===== config.mk =====
export PLATFORM = ihp-sg13g2
export DESIGN_NAME = pipelined_logic_unit_flat
export DESIGN_NICKNAME = d
export VERILOG_FILES = /design/src/rtl/pipelined_logic_unit_pkg.sv /design/src/rtl/pipelined_logic_unit_if.sv /design/src/rtl/pipelined_logic_unit_stage.sv /design/src/rtl/pipelined_logic_unit.sv /design/src/flat_wrapper.sv
export SDC_FILE = /design/constraint.sdc
export NUM_CORES = 1
export LEC_CHECK = 0
export BUFFER_PORTS_ARGS = -buffer_cell sg13g2_buf_4
export CORE_MARGIN = 22
export CORE_UTILIZATION = 58
export DETAILED_ROUTE_END_ITERATION = 10
export GPL_TIMING_DRIVEN = 0
export PLACE_DENSITY = 0.83
export SLEW_MARGIN = 40
export SYNTH_ARGS = -nofsm -noshare
export SYNTH_HDL_FRONTEND = slang
export SYNTH_SLANG_ARGS = --single-unit
export TNS_END_PERCENT = 5

===== constraint.sdc =====
create_clock -name clk -period 1.8 [get_ports clk]
set_input_delay 0.09 -clock clk [delete_from_list [all_inputs] [get_ports clk]]
set_output_delay 0.09 -clock clk [all_outputs]
set_load 0.005 [all_outputs]

===== src/rtl/pipelined_logic_unit_pkg.sv =====
// Shared types and the per-bit operation evaluator for the pipelined logic unit.
package pipelined_logic_unit_pkg;

  localparam int OP_W = 3;

  typedef enum logic [OP_W-1:0] {
    OP_AND   = 3'd0,
    OP_OR    = 3'd1,
    OP_XOR   = 3'd2,
    OP_NOR   = 3'd3,
    OP_NAND  = 3'd4,
    OP_XNOR  = 3'd5,
    OP_ANDN  = 3'd6,
    OP_PASSA = 3'd7
  } logic_op_t;

  // Control bits that travel alongside the result through every pipeline slot.
  typedef struct packed {
    logic valid;
    logic zero;
    logic negative;
  } stage_ctl_t;

  // Every op is bitwise, so evaluating one bit position is exact for any width.
  function automatic logic logic_eval(input logic a, input logic b, input logic_op_t op);
    logic r;
    case (op)
      OP_AND:   r = a & b;
      OP_OR:    r = a | b;
      OP_XOR:   r = a ^ b;
      OP_NOR:   r = ~(a | b);
      OP_NAND:  r = ~(a & b);
      OP_XNOR:  r = ~(a ^ b);
      OP_ANDN:  r = a & ~b;
      OP_PASSA: r = a;
      default:  r = a;
    endcase
    return r;
  endfunction

endpackage


===== src/rtl/pipelined_logic_unit_if.sv =====
// Upstream operand handshake and downstream result handshake of the logic unit.
interface pipelined_logic_unit_if
  import pipelined_logic_unit_pkg::*;
#(
  parameter int WIDTH = 64
) ();

  logic             in_valid;
  logic             in_ready;
  logic [WIDTH-1:0] a;
  logic [WIDTH-1:0] b;
  logic_op_t        op;
  logic             out_valid;
  logic             out_ready;
  logic [WIDTH-1:0] result;
  logic             zero;
  logic             negative;

  modport master (
    output in_valid, a, b, op, out_ready,
    input  in_ready, out_valid, result, zero, negative
  );

  modport slave (
    input  in_valid, a, b, op, out_ready,
    output in_ready, out_valid, result, zero, negative
  );

endinterface


===== src/rtl/pipelined_logic_unit_stage.sv =====
// One pipeline slot: valid, result and flags, loaded when the pipe advances.
module pipelined_logic_unit_stage
  import pipelined_logic_unit_pkg::*;
#(
  parameter int WIDTH = 64
) (
  input  logic             clk,
  input  logic             reset_n,
  input  logic             i_en,
  input  stage_ctl_t       i_ctl,
  input  logic [WIDTH-1:0] i_result,
  output stage_ctl_t       o_ctl,
  output logic [WIDTH-1:0] o_result
);

  stage_ctl_t       r_ctl;
  logic [WIDTH-1:0] r_result;

  always_ff @(posedge clk or negedge reset_n) begin
    if (!reset_n) begin
      r_ctl    <= '0;
      r_result <= '0;
    end else if (i_en) begin
      r_ctl    <= i_ctl;
      r_result <= i_result;
    end
  end

  assign o_ctl    = r_ctl;
  assign o_result = r_result;

endmodule


===== src/rtl/pipelined_logic_unit.sv =====
// Pipelined bitwise logic unit: op and flags evaluated on input, then carried
// through STAGES slots that all advance together or all hold.
module pipelined_logic_unit
  import pipelined_logic_unit_pkg::*;
#(
  parameter int WIDTH  = 64,
  parameter int STAGES = 2
) (
  input logic                   clk,
  input logic                   reset_n,
  pipelined_logic_unit_if.slave bus
);

  logic             w_advance;
  logic [WIDTH-1:0] w_eval;
  stage_ctl_t       w_ctl_s0;
  stage_ctl_t       w_ctl_out [STAGES];
  logic [WIDTH-1:0] w_res_out [STAGES];

  for (genvar gi = 0; gi < WIDTH; gi++) begin : g_bit
    assign w_eval[gi] = logic_eval(bus.a[gi], bus.b[gi], bus.op);
  end

  // Whole pipe moves only when the output slot is empty or being drained.
  assign w_advance = !w_ctl_out[STAGES-1].valid || bus.out_ready;
  assign w_ctl_s0  = '{valid: bus.in_valid && w_advance, zero: ~|w_eval, negative: w_eval[WIDTH-1]};

  for (genvar gi = 0; gi < STAGES; gi++) begin : g_stage
    stage_ctl_t       w_ctl_in;
    logic [WIDTH-1:0] w_res_in;

    if (gi == 0) begin : g_first
      assign w_ctl_in = w_ctl_s0;
      assign w_res_in = w_eval;
    end else begin : g_next
      assign w_ctl_in = w_ctl_out[gi-1];
      assign w_res_in = w_res_out[gi-1];
    end

    pipelined_logic_unit_stage #(.WIDTH(WIDTH)) u_stage (
      .clk      (clk),
      .reset_n  (reset_n),
      .i_en     (w_advance),
      .i_ctl    (w_ctl_in),
      .i_result (w_res_in),
      .o_ctl    (w_ctl_out[gi]),
      .o_result (w_res_out[gi])
    );
  end

  assign bus.in_ready  = w_advance;
  assign bus.out_valid = w_ctl_out[STAGES-1].valid;
  assign bus.result    = w_res_out[STAGES-1];
  assign bus.zero      = w_ctl_out[STAGES-1].zero;
  assign bus.negative  = w_ctl_out[STAGES-1].negative;

endmodule

===== src/flat_wrapper.sv =====
// flat-port wrapper written by rule: the top's interface ports become plain ports
module pipelined_logic_unit_flat import pipelined_logic_unit_pkg::*;
#(
  parameter int WIDTH  = 64,
  parameter int STAGES = 2
)
  (clk, reset_n, bus_in_valid, bus_a, bus_b, bus_op, bus_out_ready, bus_in_ready, bus_out_valid, bus_result, bus_zero, bus_negative);
  pipelined_logic_unit_if #(.WIDTH(WIDTH)) bus_i ();
  input logic clk;
  input logic reset_n;
  input wire logic [$bits(bus_i.in_valid)-1:0] bus_in_valid;
  input wire logic [$bits(bus_i.a)-1:0] bus_a;
  input wire logic [$bits(bus_i.b)-1:0] bus_b;
  input wire logic [$bits(bus_i.op)-1:0] bus_op;
  input wire logic [$bits(bus_i.out_ready)-1:0] bus_out_ready;
  output wire logic [$bits(bus_i.in_ready)-1:0] bus_in_ready;
  output wire logic [$bits(bus_i.out_valid)-1:0] bus_out_valid;
  output wire logic [$bits(bus_i.result)-1:0] bus_result;
  output wire logic [$bits(bus_i.zero)-1:0] bus_zero;
  output wire logic [$bits(bus_i.negative)-1:0] bus_negative;
  assign bus_i.in_valid = bus_in_valid;
  assign bus_i.a = bus_a;
  assign bus_i.b = bus_b;
  assign bus_i.op = bus_op;
  assign bus_i.out_ready = bus_out_ready;
  assign bus_in_ready = bus_i.in_ready;
  assign bus_out_valid = bus_i.out_valid;
  assign bus_result = bus_i.result;
  assign bus_zero = bus_i.zero;
  assign bus_negative = bus_i.negative;
  pipelined_logic_unit #(.WIDTH(WIDTH), .STAGES(STAGES)) u_core (.clk(clk), .reset_n(reset_n), .bus(bus_i));
endmodule

Yosys cells after proc, flatten, opt, wreduce, memory -nomap -nowiden
Cells that the tools add are included.
Widths: inputs -> output; s select.
- register bits: 134
- output and inout bits: 68
- eq/ne operators: 7
- mux-type cells: 64
- bitwise operators: 512
- reduce and logical (&&, ||, !) cells: 6
- operators by type and width (kind ; number):
    $pmux 1 s8 ; 64
    $not 1->1 ; 256
    $and 1x1->1 ; 128
    $or 1x1->1 ; 64
    $reduce_or 64->1 ; 1
    $xor 1x1->1 ; 64
    $eq 3x3->1 const B ; 4
    $eq 3x2->1 const B ; 2
    $eq 3x1->1 const B ; 1
    $logic_not 3->1 ; 1
    $logic_not 1->1 ; 2
    $logic_and 1x1->1 ; 1
    $logic_or 1x1->1 ; 1

Logic depth before layout (Yosys ltp)
Gate-level depths: netlist of the first run.
- depth in word-level cells: 5
- depth in mapped cells: 12
- mapped depth without buffers: 8

Modules after synthesis
A second synthesis of the first run with hierarchy kept.
- cells, all modules: 1305
- area, all modules: 19441.3 um^2
- modules (own cells, without submodules) (module ; instances ; cells each ; area an instance (um^2)):
    pipelined_logic_unit ; 1 ; 1021 ; 9825.0
    pipelined_logic_unit_stage ; 2 ; 142 ; 4808.2

Worst setup path before layout of the first run
Ideal clock, no wire load.
- path kind: input -> register
- from: input port bus_op[1]
- to: register u_core.g_stage[0].u_stage.r_ctl, in the netlist u_core.g_stage[0].u_stage.o_ctl[1]
- library setup time: 117 ps
- arrival time: 1190 ps
- data required time: 1683 ps
- setup slack: 493 ps
- stages on the path: 10
- buffers on the path: 2
- cell sequence: buf_16 > buf_16 > nand2b_1 > mux2_1 > a21o_1 > a22oi_1 > nand4_1 > or4_1 > nor4_2 > a21o_1
- word-level cells in the longest chain between the ends: 4
- elaborated cells on any way between the ends: 74
- those cells by class: 7 x eq/ne; 64 x mux; 3 x reduce/logical
- RTL lines (what ; RTL line ; text):
    start, declared ; flat_wrapper.sv:14 ; input wire logic [$bits(bus_i.op)-1:0] bus_op;
    $eq 3x3->1 (tied with other cells) ; pipelined_logic_unit_pkg.sv:27 ; case (op)
    $pmux 1 s8 ; pipelined_logic_unit_pkg.sv:27 ;
    $reduce_or 64->1 * ; pipelined_logic_unit.sv:26 ; assign w_ctl_s0 = '{valid: bus.in_valid && w_advance, zero: ~|w_eval, negative: w_eval[WIDTH-1]};
    $logic_not 1->1 * ; pipelined_logic_unit.sv:26 ;
    end signal, assigned ; pipelined_logic_unit_stage.sv:24 ; r_ctl <= i_ctl;
    end, declared ; pipelined_logic_unit_stage.sv:16 ; stage_ctl_t r_ctl;
Every way passes the cells marked *; elsewhere a longest branch is shown, timed or not.
A chain may end at the register's enable or synchronous reset.

Final worst setup path of the first run
- from: input port bus_op[0]
- to: register u_core.g_stage[0].u_stage.r_ctl, in the netlist u_core.g_stage[0].u_stage.o_ctl[1]
Same word-level chain as after synthesis.

==> results.sh, run 1 <==
export IMPL_max_freq_mhz=559
export IMPL_r2r_end="u_core.g_stage[1].u_stage.o_result[44]$_DFFE_PN0P_"
export IMPL_rr_worst_depth=6
export IMPL_cts_tree="done"
export IMPL_syn_num_nets=1373
export IMPL_path_class="input pin to register"
export IMPL_grt_use_total=0.143
export IMPL_critPathRequiredTime_ps=2050
export IMPL_crit_top_cell="buf_16"
export IMPL_leakage_nw=709
export IMPL_hold_violations=0
export IMPL_ys_seq_area_frac=0.350
export IMPL_drc=0
export IMPL_grt_pass1_vias=10180
export IMPL_drt_pre_antenna_iters=4
export IMPL_violations="fanout limit"
export IMPL_utilization=0.753
export IMPL_cp_max_fo=8
export IMPL_drt_iter0_drc=690
export IMPL_drv_fanout=1
export IMPL_finalCriticalPeriod_ps=1790
export IMPL_boundaryPins=203
export IMPL_start_util=0.584
export IMPL_cts_root_buf="buf_8"
export IMPL_grt_pass1_wl_um=78000
export IMPL_arrival_ps=2040
export IMPL_rsz0062_at_grt="false"
export IMPL_min_delay_start="bus_op[2]"
export IMPL_clock_tree_buffer_depth=3
export IMPL_drive_gt1_frac=0.216
export IMPL_worst_slew_pin_transition_ps=330
export IMPL_r2r_slack_ps=200
export IMPL_cts_sinks=132
export IMPL_finalClockSkew_ps=18.9
export IMPL_n_tap_cell=0
export IMPL_whs_endpoint="u_core.g_stage[0].u_stage.o_result[9]$_DFFE_PN0P_"
export IMPL_cpPeakStageDelay_ps=210
export IMPL_syn_area_sq_um=18500
export IMPL_vias_per_cell=6.65
export IMPL_slowest_stage="or4_1"
export IMPL_yosysUniqueCellTypes=35
export IMPL_netlist_area_leader_share=0.350
export IMPL_cellPowerDensity_nw_per_um2=460
export IMPL_gp_congestion=0.557
export IMPL_slew_viol_final=0
export IMPL_tns_ps=0
export IMPL_ir_worst_vdd_v=0.00887
export IMPL_status="finished with violations"
export IMPL_finalPower_mw=10.9
export IMPL_critical_path_endpoint_type="register"
export IMPL_grt_start_max_net_pins=17
export IMPL_core_area_sq_um=31600
export IMPL_yosys_warnings=1
export IMPL_die_h_um=223
export IMPL_cts_made_buffers=49
export IMPL_synth_flop_cell="dfrbpq_1"
export IMPL_path_clk_slew_ps=20
export IMPL_num_vias=10721
export IMPL_final_cells=1612
export IMPL_synth_most_common_cell="a21oi_1"
export IMPL_yosys_top_cells_area="dfrbpq_1, mux2_1, a21oi_1, nand2b_1, o21ai_1"
export IMPL_setup_violations=0
export IMPL_antenna_found_initial=0
export IMPL_start_kind="input pin"
export IMPL_ys_seq_elements=132
export IMPL_ant_nets=0
export IMPL_routed_wl_um=53400
export IMPL_overflow=0
export IMPL_worstHoldPathCells=5
export IMPL_wl_per_cell_um=33.1
export IMPL_cp_cell_sequence="buf_8 > buf_16 > buf_4 > buf_16 > buf_2 > buf_16 > buf_1 > nor3_1 > nor2_1 > a22oi_1 > nand4_1 > or4_1 > nor4_2 > a21o_1"
export IMPL_clk_latency_ps=370
export IMPL_maxCapViolCount=0
export IMPL_die_w_um=223
export IMPL_h_tree_depth=5
export IMPL_diodes=0
export IMPL_dpl_hpwl_um=42200
export IMPL_io_buffers=191
export IMPL_dp_cells=1534
export IMPL_dieArea_sq_um=49500
export IMPL_timing_rr_start="u_core.g_stage[1].u_stage.o_ctl[2]$_DFFE_PN0P_"
export IMPL_fp_row_count=47
export IMPL_synth_top_area_cell="dfrbpq_1"
export IMPL_slew_headroom=0.868
export IMPL_avgSynthCellArea_sq_um=14.9
export IMPL_nNetsFinal=1745
export IMPL_nFillCells=1381
export IMPL_syn_inst=1238
export IMPL_min_path_type="input pin to register"
export IMPL_ys_top_cells_by_count="a21oi_1, nand2b_1, o21ai_1"
export IMPL_area_delta_synth_final_pct=28.9
export IMPL_finalCritPeriodShare=0.994
metal layers:
layer / track usage / up-vias / routed length, um
Metal5: 0 / - / 69
Metal4: 0.0129 / 4 / 4350
Metal3: 0.223 / 546 / 23800
Metal2: 0.352 / 4976 / 25200
Metal1: - / 5195 / -
power breakdown:
group,switching (mW),total (mW),internal [mW]
clock network,1.08,3.72,2.64
logic,1.03,2.28,1.24
registers,0.253,4.95,4.70
repair_timing:
action / CTS / global route
endpoints found under the hold margin: 1 / 0
cloned: 0 / 0
gates resized for setup: 23 / 7
setup buffers: 15 / 9
hold buffers: 1 / 0
pin swaps: 7 / 5
endpoints found under the setup margin: 15 / 1
worst max-delay path by stage:
stage / end / startpoint / slack (ps)
6_report: u_core.g_stage[0].u_stage.o_ctl[1]$_DFFE_PN0P_ / bus_op[0] / 10
5_1_grt: u_core.g_stage[0].u_stage.o_ctl[1]$_DFFE_PN0P_ / bus_op[0] / 1
4_1_cts: u_core.g_stage[0].u_stage.o_ctl[1]$_DFFE_PN0P_ / bus_op[0] / 9
3_5_place_dp: u_core.g_stage[0].u_stage.o_ctl[1]$_DFFE_PN0P_ / bus_op[0] / -890
3_3_place_gp: u_core.g_stage[0].u_stage.o_ctl[1]$_DFFE_PN0P_ / bus_op[0] / 120
2_1_floorplan: u_core.g_stage[0].u_stage.o_ctl[1]$_DFFE_PN0P_ / bus_op[1] / 490
cell usage in the layout (no fill, tap or decap), drive strengths merged, types with 40 or more instances in the layout:
cell type and n:
a21oi 160, nor3 54, dfrbpq 132, buf 461, nor2 121, nand2b 146, xnor2 44, and2 43
mux2 99, a22oi 40, o21ai 144
logic make-up after synthesis:
| family | Yosys count | share of synthesized area |
|---|---|---|
| AOI/OAI and AO/OA | 375 | 0.197 |
| xor gates and xnor gates | 45 | 0.0353 |
| buffers and inverters | 112 | 0.0933 |
| DFF | 132 | 0.350 |
| muxes | 99 | 0.0972 |
| and+or+nand+nor | 475 | 0.228 |
registers in the layout, summed over array words and instances (netlist names):
name,flops
u_core.g_stage.u_stage.o_result,126
u_core.g_stage.u_stage.o_ctl,6
area by class of cell:
cell class | instances | area (sq um) | share of cell area
multi-input cells | 994 | 10300 | 0.432
flip-flops and latches | 132 | 6470 | 0.272
repair buffers | 321 | 3800 | 0.160
plain buffers | 92 | 1610 | 0.0675
clock buffers | 49 | 1500 | 0.0632
inverters | 20 | 116 | 0.00488
clock inverters | 4 | 21.8 | 0.000914
metrics by stage:
stage	hold WS, ps	setup slack, ps	instance area [sq um]
global route	34.4	1.40	23800
CTS	45.2	9.49	23700
detailed placement	271	-888	22000
global placement	270	125	21300
floorplan	187	493	18500
finish	60.6	10.1	23800
worst max-delay path, delay by kind of cell:
family / cells / cell delay [ps]
AND/OR/NAND/NOR: 5 / 800
buffers and inverters: 7 / 820
AO/OA/AOI/OAI: 2 / 330
Power figures use the tool's default switching activity.
==> inputs of run 2 (changes only) <==
Settings changed: CELL_PAD_IN_SITES_DETAIL_PLACEMENT from default to 1, CELL_PAD_IN_SITES_GLOBAL_PLACEMENT from default to 1, CORE_MARGIN 22 to default, CORE_UTILIZATION 58 to 45, PLACE_DENSITY 0.83 to default, PLACE_DENSITY_LB_ADDON from default to 0.1, TNS_END_PERCENT 5 to 100.
==> results.sh, run 2 (synthesis results as in run 1) <==
export IMPL_n_tap_cell=0
export IMPL_ant_nets=0
export IMPL_cp_max_fo=8
export IMPL_drv_fanout=1
export IMPL_worst_slew_pin_transition_ps=331
export IMPL_gp_congestion=0.525
export IMPL_grt_start_max_net_pins=17
export IMPL_fp_row_count=53
export IMPL_cts_root_buf="buf_8"
export IMPL_drive_gt1_frac=0.229
export IMPL_min_path_type="input pin to register"
export IMPL_cts_tree="done"
export IMPL_dpl_hpwl_um=46900
export IMPL_largest_register_ffs=126
export IMPL_multi_input_area_sq_um=10300
export IMPL_antenna_found_initial=0
export IMPL_boundaryPins=203
export IMPL_violations="fanout limit"
export IMPL_finalCritPeriodShare=0.961
export IMPL_dieArea_sq_um=56500
export IMPL_wl_metal2_um=31700
export IMPL_setup_violations=0
export IMPL_cellPowerDensity_nw_per_um2=463
export IMPL_area_delta_synth_final_pct=29.7
export IMPL_max_freq_mhz=578
export IMPL_nFillCells=2715
export IMPL_start_util=0.457
export IMPL_rsz0062_at_grt="false"
export IMPL_clock_tree_buffer_depth=3
export IMPL_grt_pass1_wl_um=88700
export IMPL_ir_worst_vdd_v=0.0102
export IMPL_path_clk_slew_ps=30
export IMPL_drt_pre_antenna_iters=5
export IMPL_critPathRequiredTime_ps=2050
export IMPL_dp_cells=1534
export IMPL_leakage_nw=1070
export IMPL_final_cells=1622
export IMPL_finalCriticalPeriod_ps=1730
export IMPL_critical_path_endpoint_type="register"
export IMPL_start_kind="input pin"
export IMPL_core_area_sq_um=40500
export IMPL_overflow=0
export IMPL_regArea_sq_um=6470
export IMPL_clk_latency_ps=370
export IMPL_status="finished with violations"
export IMPL_finalClockSkew_ps=6.94
export IMPL_io_buffers=191
export IMPL_arrival_ps=1980
export IMPL_final_common_cell="buf_4"
export IMPL_cts_made_buffers=49
export IMPL_wl_metal4_um=2530
export IMPL_hold_ws_ps=66.4
export IMPL_hold_violations=0
export IMPL_die_w_um=238
export IMPL_nNetsFinal=1755
export IMPL_wl_per_cell_um=37.7
export IMPL_slew_headroom=0.868
export IMPL_metal3WireLength_um=26800
export IMPL_drt_iter0_drc=856
export IMPL_diodes=0
export IMPL_cts_sinks=132
export IMPL_layout_common_cells="buf_4, a21oi_1, nand2b_1"
export IMPL_grt_pass1_vias=10802
export IMPL_die_h_um=238
export IMPL_slew_viol_final=0
export IMPL_drc=0
export IMPL_num_vias=10789
export IMPL_h_tree_depth=5
export IMPL_maxCapViolCount=0
export IMPL_path_class="input pin to register"
export IMPL_vias_per_cell=6.65
export IMPL_routed_wl_um=61100
export IMPL_grt_use_total=0.139
export IMPL_finalPower_mw=11.1
-- run 2: cell types whose count changed in the layout (fill, tap and decap cells not counted) --
cell | before | now
a21oi_1 | 154 | 153
nor2b_1 | 6 | 5
a21oi_2 | 6 | 7
buf_1 | 128 | 118
buf_4 | 209 | 214
buf_2 | 37 | 52
nor4_1 | 2 | 1
nor4_2 | 2 | 3
nor2b_2 | 3 | 4
-- run 2: metrics by stage --
step	setup TNS [ps]	utilization	area, sq um	worst slack (ps)
after floorplan	0	-	18500	493
after global placement	0	0.525	21300	59.7
after detailed placement	-17170	0.544	22000	-1020
after CTS	0	0.588	23800	4.98
after global routing	0	0.592	24000	4.52
final	0	0.592	24000	70.2
-- run 2: worst paths after layout --
check / start / endpoint / slack [ps] / depth (start not counted)
worst min-delay path: bus_op[2] / u_core.g_stage[0].u_stage.o_result[9]$_DFFE_PN0P_ / 70 / 5
max in group asynchronous: reset_n / u_core.g_stage[1].u_stage.o_result[31]$_DFFE_PN0P_ / 990 / 5
worst max-delay path: bus_op[2] / u_core.g_stage[0].u_stage.o_ctl[1]$_DFFE_PN0P_ / 70 / 12
min in group asynchronous: reset_n / u_core.g_stage[1].u_stage.o_result[55]$_DFFE_PN0P_ / 100 / 2
worst max register to register: u_core.g_stage[1].u_stage.o_ctl[2]$_DFFE_PN0P_ / u_core.g_stage[1].u_stage.o_result[48]$_DFFE_PN0P_ / 170 / 6
worst min register to register: u_core.g_stage[0].u_stage.o_ctl[2]$_DFFE_PN0P_ / u_core.g_stage[1].u_stage.o_ctl[2]$_DFFE_PN0P_ / 280 / 1
-- run 2: final cells by class --
type / count / share of cell area
plain buffers: 92 / 0.0671
clock buffers: 49 / 0.0627
clock inverters: 4 / 0.000908
inverters: 20 / 0.00484
multi-input cells: 994 / 0.431
flip-flops and latches: 132 / 0.270
repair buffers: 331 / 0.164
-- run 2: report_power, final --
part / internal, mW / switching (mW) / total (mW)
registers: 4.70 / 0.273 / 4.97
logic: 1.26 / 1.08 / 2.34
clock network: 2.64 / 1.15 / 3.78
-- run 2: worst max-delay path: stages --
cell     delay (ps)
buf_4            60
buf_2           140
buf_8           110
buf_1           190
buf_2           160
buf_1           190
buf_1           140
buf_1           170
a22oi_1         200
nand4_1         250
nor4_2          140
a21o_1          130
-- run 2: routing by layer --
layer | part of all wire | track usage | vias to the layer above
Metal1 | - | - | 5217
Metal2 | 0.52 | 0.355 | 5236
Metal3 | 0.44 | 0.217 | 332
Metal4 | 0.041 | 0.000763 | 4
Metal5 | 0.00039 | 0 | -
-- run 2: timing repair --
action	4_1_cts	5_1_grt
pin swaps	12	13
setup buffers	23	11
hold buffers	1	0
setup endpoints to repair	16	1
endpoints found under the hold margin	1	0
gates resized for setup	31	23
==> inputs of run 3 (changes only) <==
Settings changed: BUFFER_PORTS_ARGS -buffer_cell sg13g2_buf_4 to default, CORE_UTILIZATION 45 to 50, DONT_BUFFER_PORTS from default to 1.
==> results.sh, run 3 (synthesis results as in run 1) <==
export IMPL_drc=0
export IMPL_start_util=0.509
export IMPL_layout_common_cells="a21oi_1, nand2b_1, o21ai_1"
export IMPL_finalCritPeriodShare=0.973
export IMPL_crit_top_cell="buf_16"
export IMPL_path_clk_slew_ps=30
export IMPL_finalCriticalPeriod_ps=1750
export IMPL_wl_per_cell_um=39.5
export IMPL_ir_worst_vdd_v=0.00789
export IMPL_ant_nets=0
export IMPL_critical_path_endpoint_type="register"
export IMPL_regArea_sq_um=6470
export IMPL_core_area_sq_um=36300
export IMPL_clk_latency_ps=370
export IMPL_largest_register_ffs=126
export IMPL_cts_sinks=132
export IMPL_drive_gt1_frac=0.125
export IMPL_nFillCells=2460
export IMPL_cts_tree="done"
export IMPL_worst_slew_pin_transition_ps=302
export IMPL_arrival_ps=2000
export IMPL_metal3_usage=0.223
export IMPL_grt_most_used_layer="Metal2"
export IMPL_diodes=0
export IMPL_dieArea_sq_um=51600
export IMPL_hold_ws_ps=-116
export IMPL_final_common_cell="a21oi_1"
export IMPL_critPathRequiredTime_ps=2040
export IMPL_cellPowerDensity_nw_per_um2=490
export IMPL_slowest_stage="a22oi_1"
export IMPL_n_tap_cell=0
export IMPL_tns_ps=0
export IMPL_multi_input_area_sq_um=10300
export IMPL_drt_iter0_drc=777
export IMPL_max_freq_mhz=571
export IMPL_grt_util_metal2=0.348
export IMPL_setup_violations=0
export IMPL_status="finished with violations"
export IMPL_leakage_nw=964
export IMPL_cts_made_buffers=49
export IMPL_cp_max_fo=8
export IMPL_rsz0062_at_grt="false"
export IMPL_violations="hold timing, fanout limit"
export IMPL_start_kind="input pin"
export IMPL_finalClockSkew_ps=9.21
export IMPL_grt_pass1_vias=9726
export IMPL_num_vias=9897
export IMPL_clock_tree_buffer_depth=3
export IMPL_drv_fanout=1
export IMPL_slew_headroom=0.880
export IMPL_maxCapViolCount=0
export IMPL_grt_pass1_wl_um=80200
export IMPL_grt_use_total=0.140
export IMPL_slew_viol_final=0
export IMPL_grt_use_metal4=0.00254
export IMPL_area_delta_synth_final_pct=14.1
export IMPL_die_h_um=227
export IMPL_cp_cell_sequence="buf_16 > buf_16 > buf_4 > buf_16 > buf_2 > buf_8 > buf_2 > nand2b_1 > and2_1 > a22oi_1 > nor2b_1 > nand4_1 > nor4_2 > a21o_1"
export IMPL_finalPower_mw=10.3
export IMPL_dpl_cell_area_sq_um=19100
export IMPL_design_area_sq_um=21100
export IMPL_routed_wl_um=55700
export IMPL_cts_root_buf="buf_8"
export IMPL_path_class="input pin to register"
export IMPL_hold_violations=93
export IMPL_gp_congestion=0.527
export IMPL_dpl_hpwl_um=43400
export IMPL_grt_start_max_net_pins=97
export IMPL_io_buffers=0
export IMPL_die_w_um=227
export IMPL_antenna_found_initial=0
export IMPL_drt_pre_antenna_iters=5
export IMPL_cpPeakStageDelay_ps=210
export IMPL_fp_row_count=50
export IMPL_overflow=0
export IMPL_h_tree_depth=5
export IMPL_nNetsFinal=1543
export IMPL_boundaryPins=203
export IMPL_min_path_type="input pin to async pin"
export IMPL_vias_per_cell=7.02
==> run 3: repair_timing <==
item / in CTS / in global routing
resized for setup: 30 / 27
hold buffers: 4 / 0
setup endpoints to repair: 14 / 2
pin swaps: 8 / 12
hold endpoints to repair: 34 / 0
setup buffers: 23 / 5
==> run 3: worst paths after layout <==
path	endpoint	slack, ps	from	cells past startpoint
setup / recovery	u_core.g_stage[0].u_stage.o_ctl[1]$_DFFE_PN0P_	50	bus_op[1]	14
hold / removal	u_core.g_stage[0].u_stage.o_result[10]$_DFFE_PN0P_	-120	reset_n	0
setup reg to reg	u_core.g_stage[1].u_stage.o_result[26]$_DFFE_PN0P_	200	u_core.g_stage[1].u_stage.o_ctl[2]$_DFFE_PN0P_	6
hold reg to reg	u_core.g_stage[1].u_stage.o_ctl[2]$_DFFE_PN0P_	280	u_core.g_stage[0].u_stage.o_ctl[2]$_DFFE_PN0P_	1
max in group asynchronous	u_core.g_stage[1].u_stage.o_result[13]$_DFFE_PN0P_	820	reset_n	4
min in group clk	u_core.g_stage[0].u_stage.o_result[1]$_DFFE_PN0P_	20	bus_b[1]	4
==> run 3: power breakdown <==
| part | switching [mW] | internal [mW] |
|---|---|---|
| Clock | 1.10 | 2.64 |
| Combinational | 0.799 | 0.802 |
| Sequential | 0.300 | 4.70 |
| Total | 2.20 | 8.14 |
==> run 3: area by class of cell <==
class                           count  share of cell area
Timing Repair Buffer              119              0.0502
Multi-Input combinational cell    994               0.489
Buffer                             92              0.0762
Clock inverter                      4             0.00103
Sequential cell                   132               0.307
Clock buffer                       49              0.0713
Inverter                           20             0.00551
==> run 3: layer usage <==
metal	share of wire	wire, um
Metal2	0.50	28000
Metal4	0.045	2490
Metal3	0.45	25200
Metal5	0.000018	1
==> run 3: critical path, delay by kind of cell <==
| family | cells | cell delay, ps |
|---|---|---|
| buffers and inverters | 7 | 840 |
| AND/OR/NAND/NOR | 5 | 690 |
| AO/OA/AOI/OAI | 2 | 360 |
==> run 3: metrics by stage <==
step            util  instances  setup slack, ps
6_report       0.581       1410             49.1
5_1_grt        0.581       1410            0.107
4_1_cts        0.577       1400             2.88
3_5_place_dp   0.526       1320            -1000
3_3_place_gp   0.509       1238             91.4
2_1_floorplan      -       1238              493
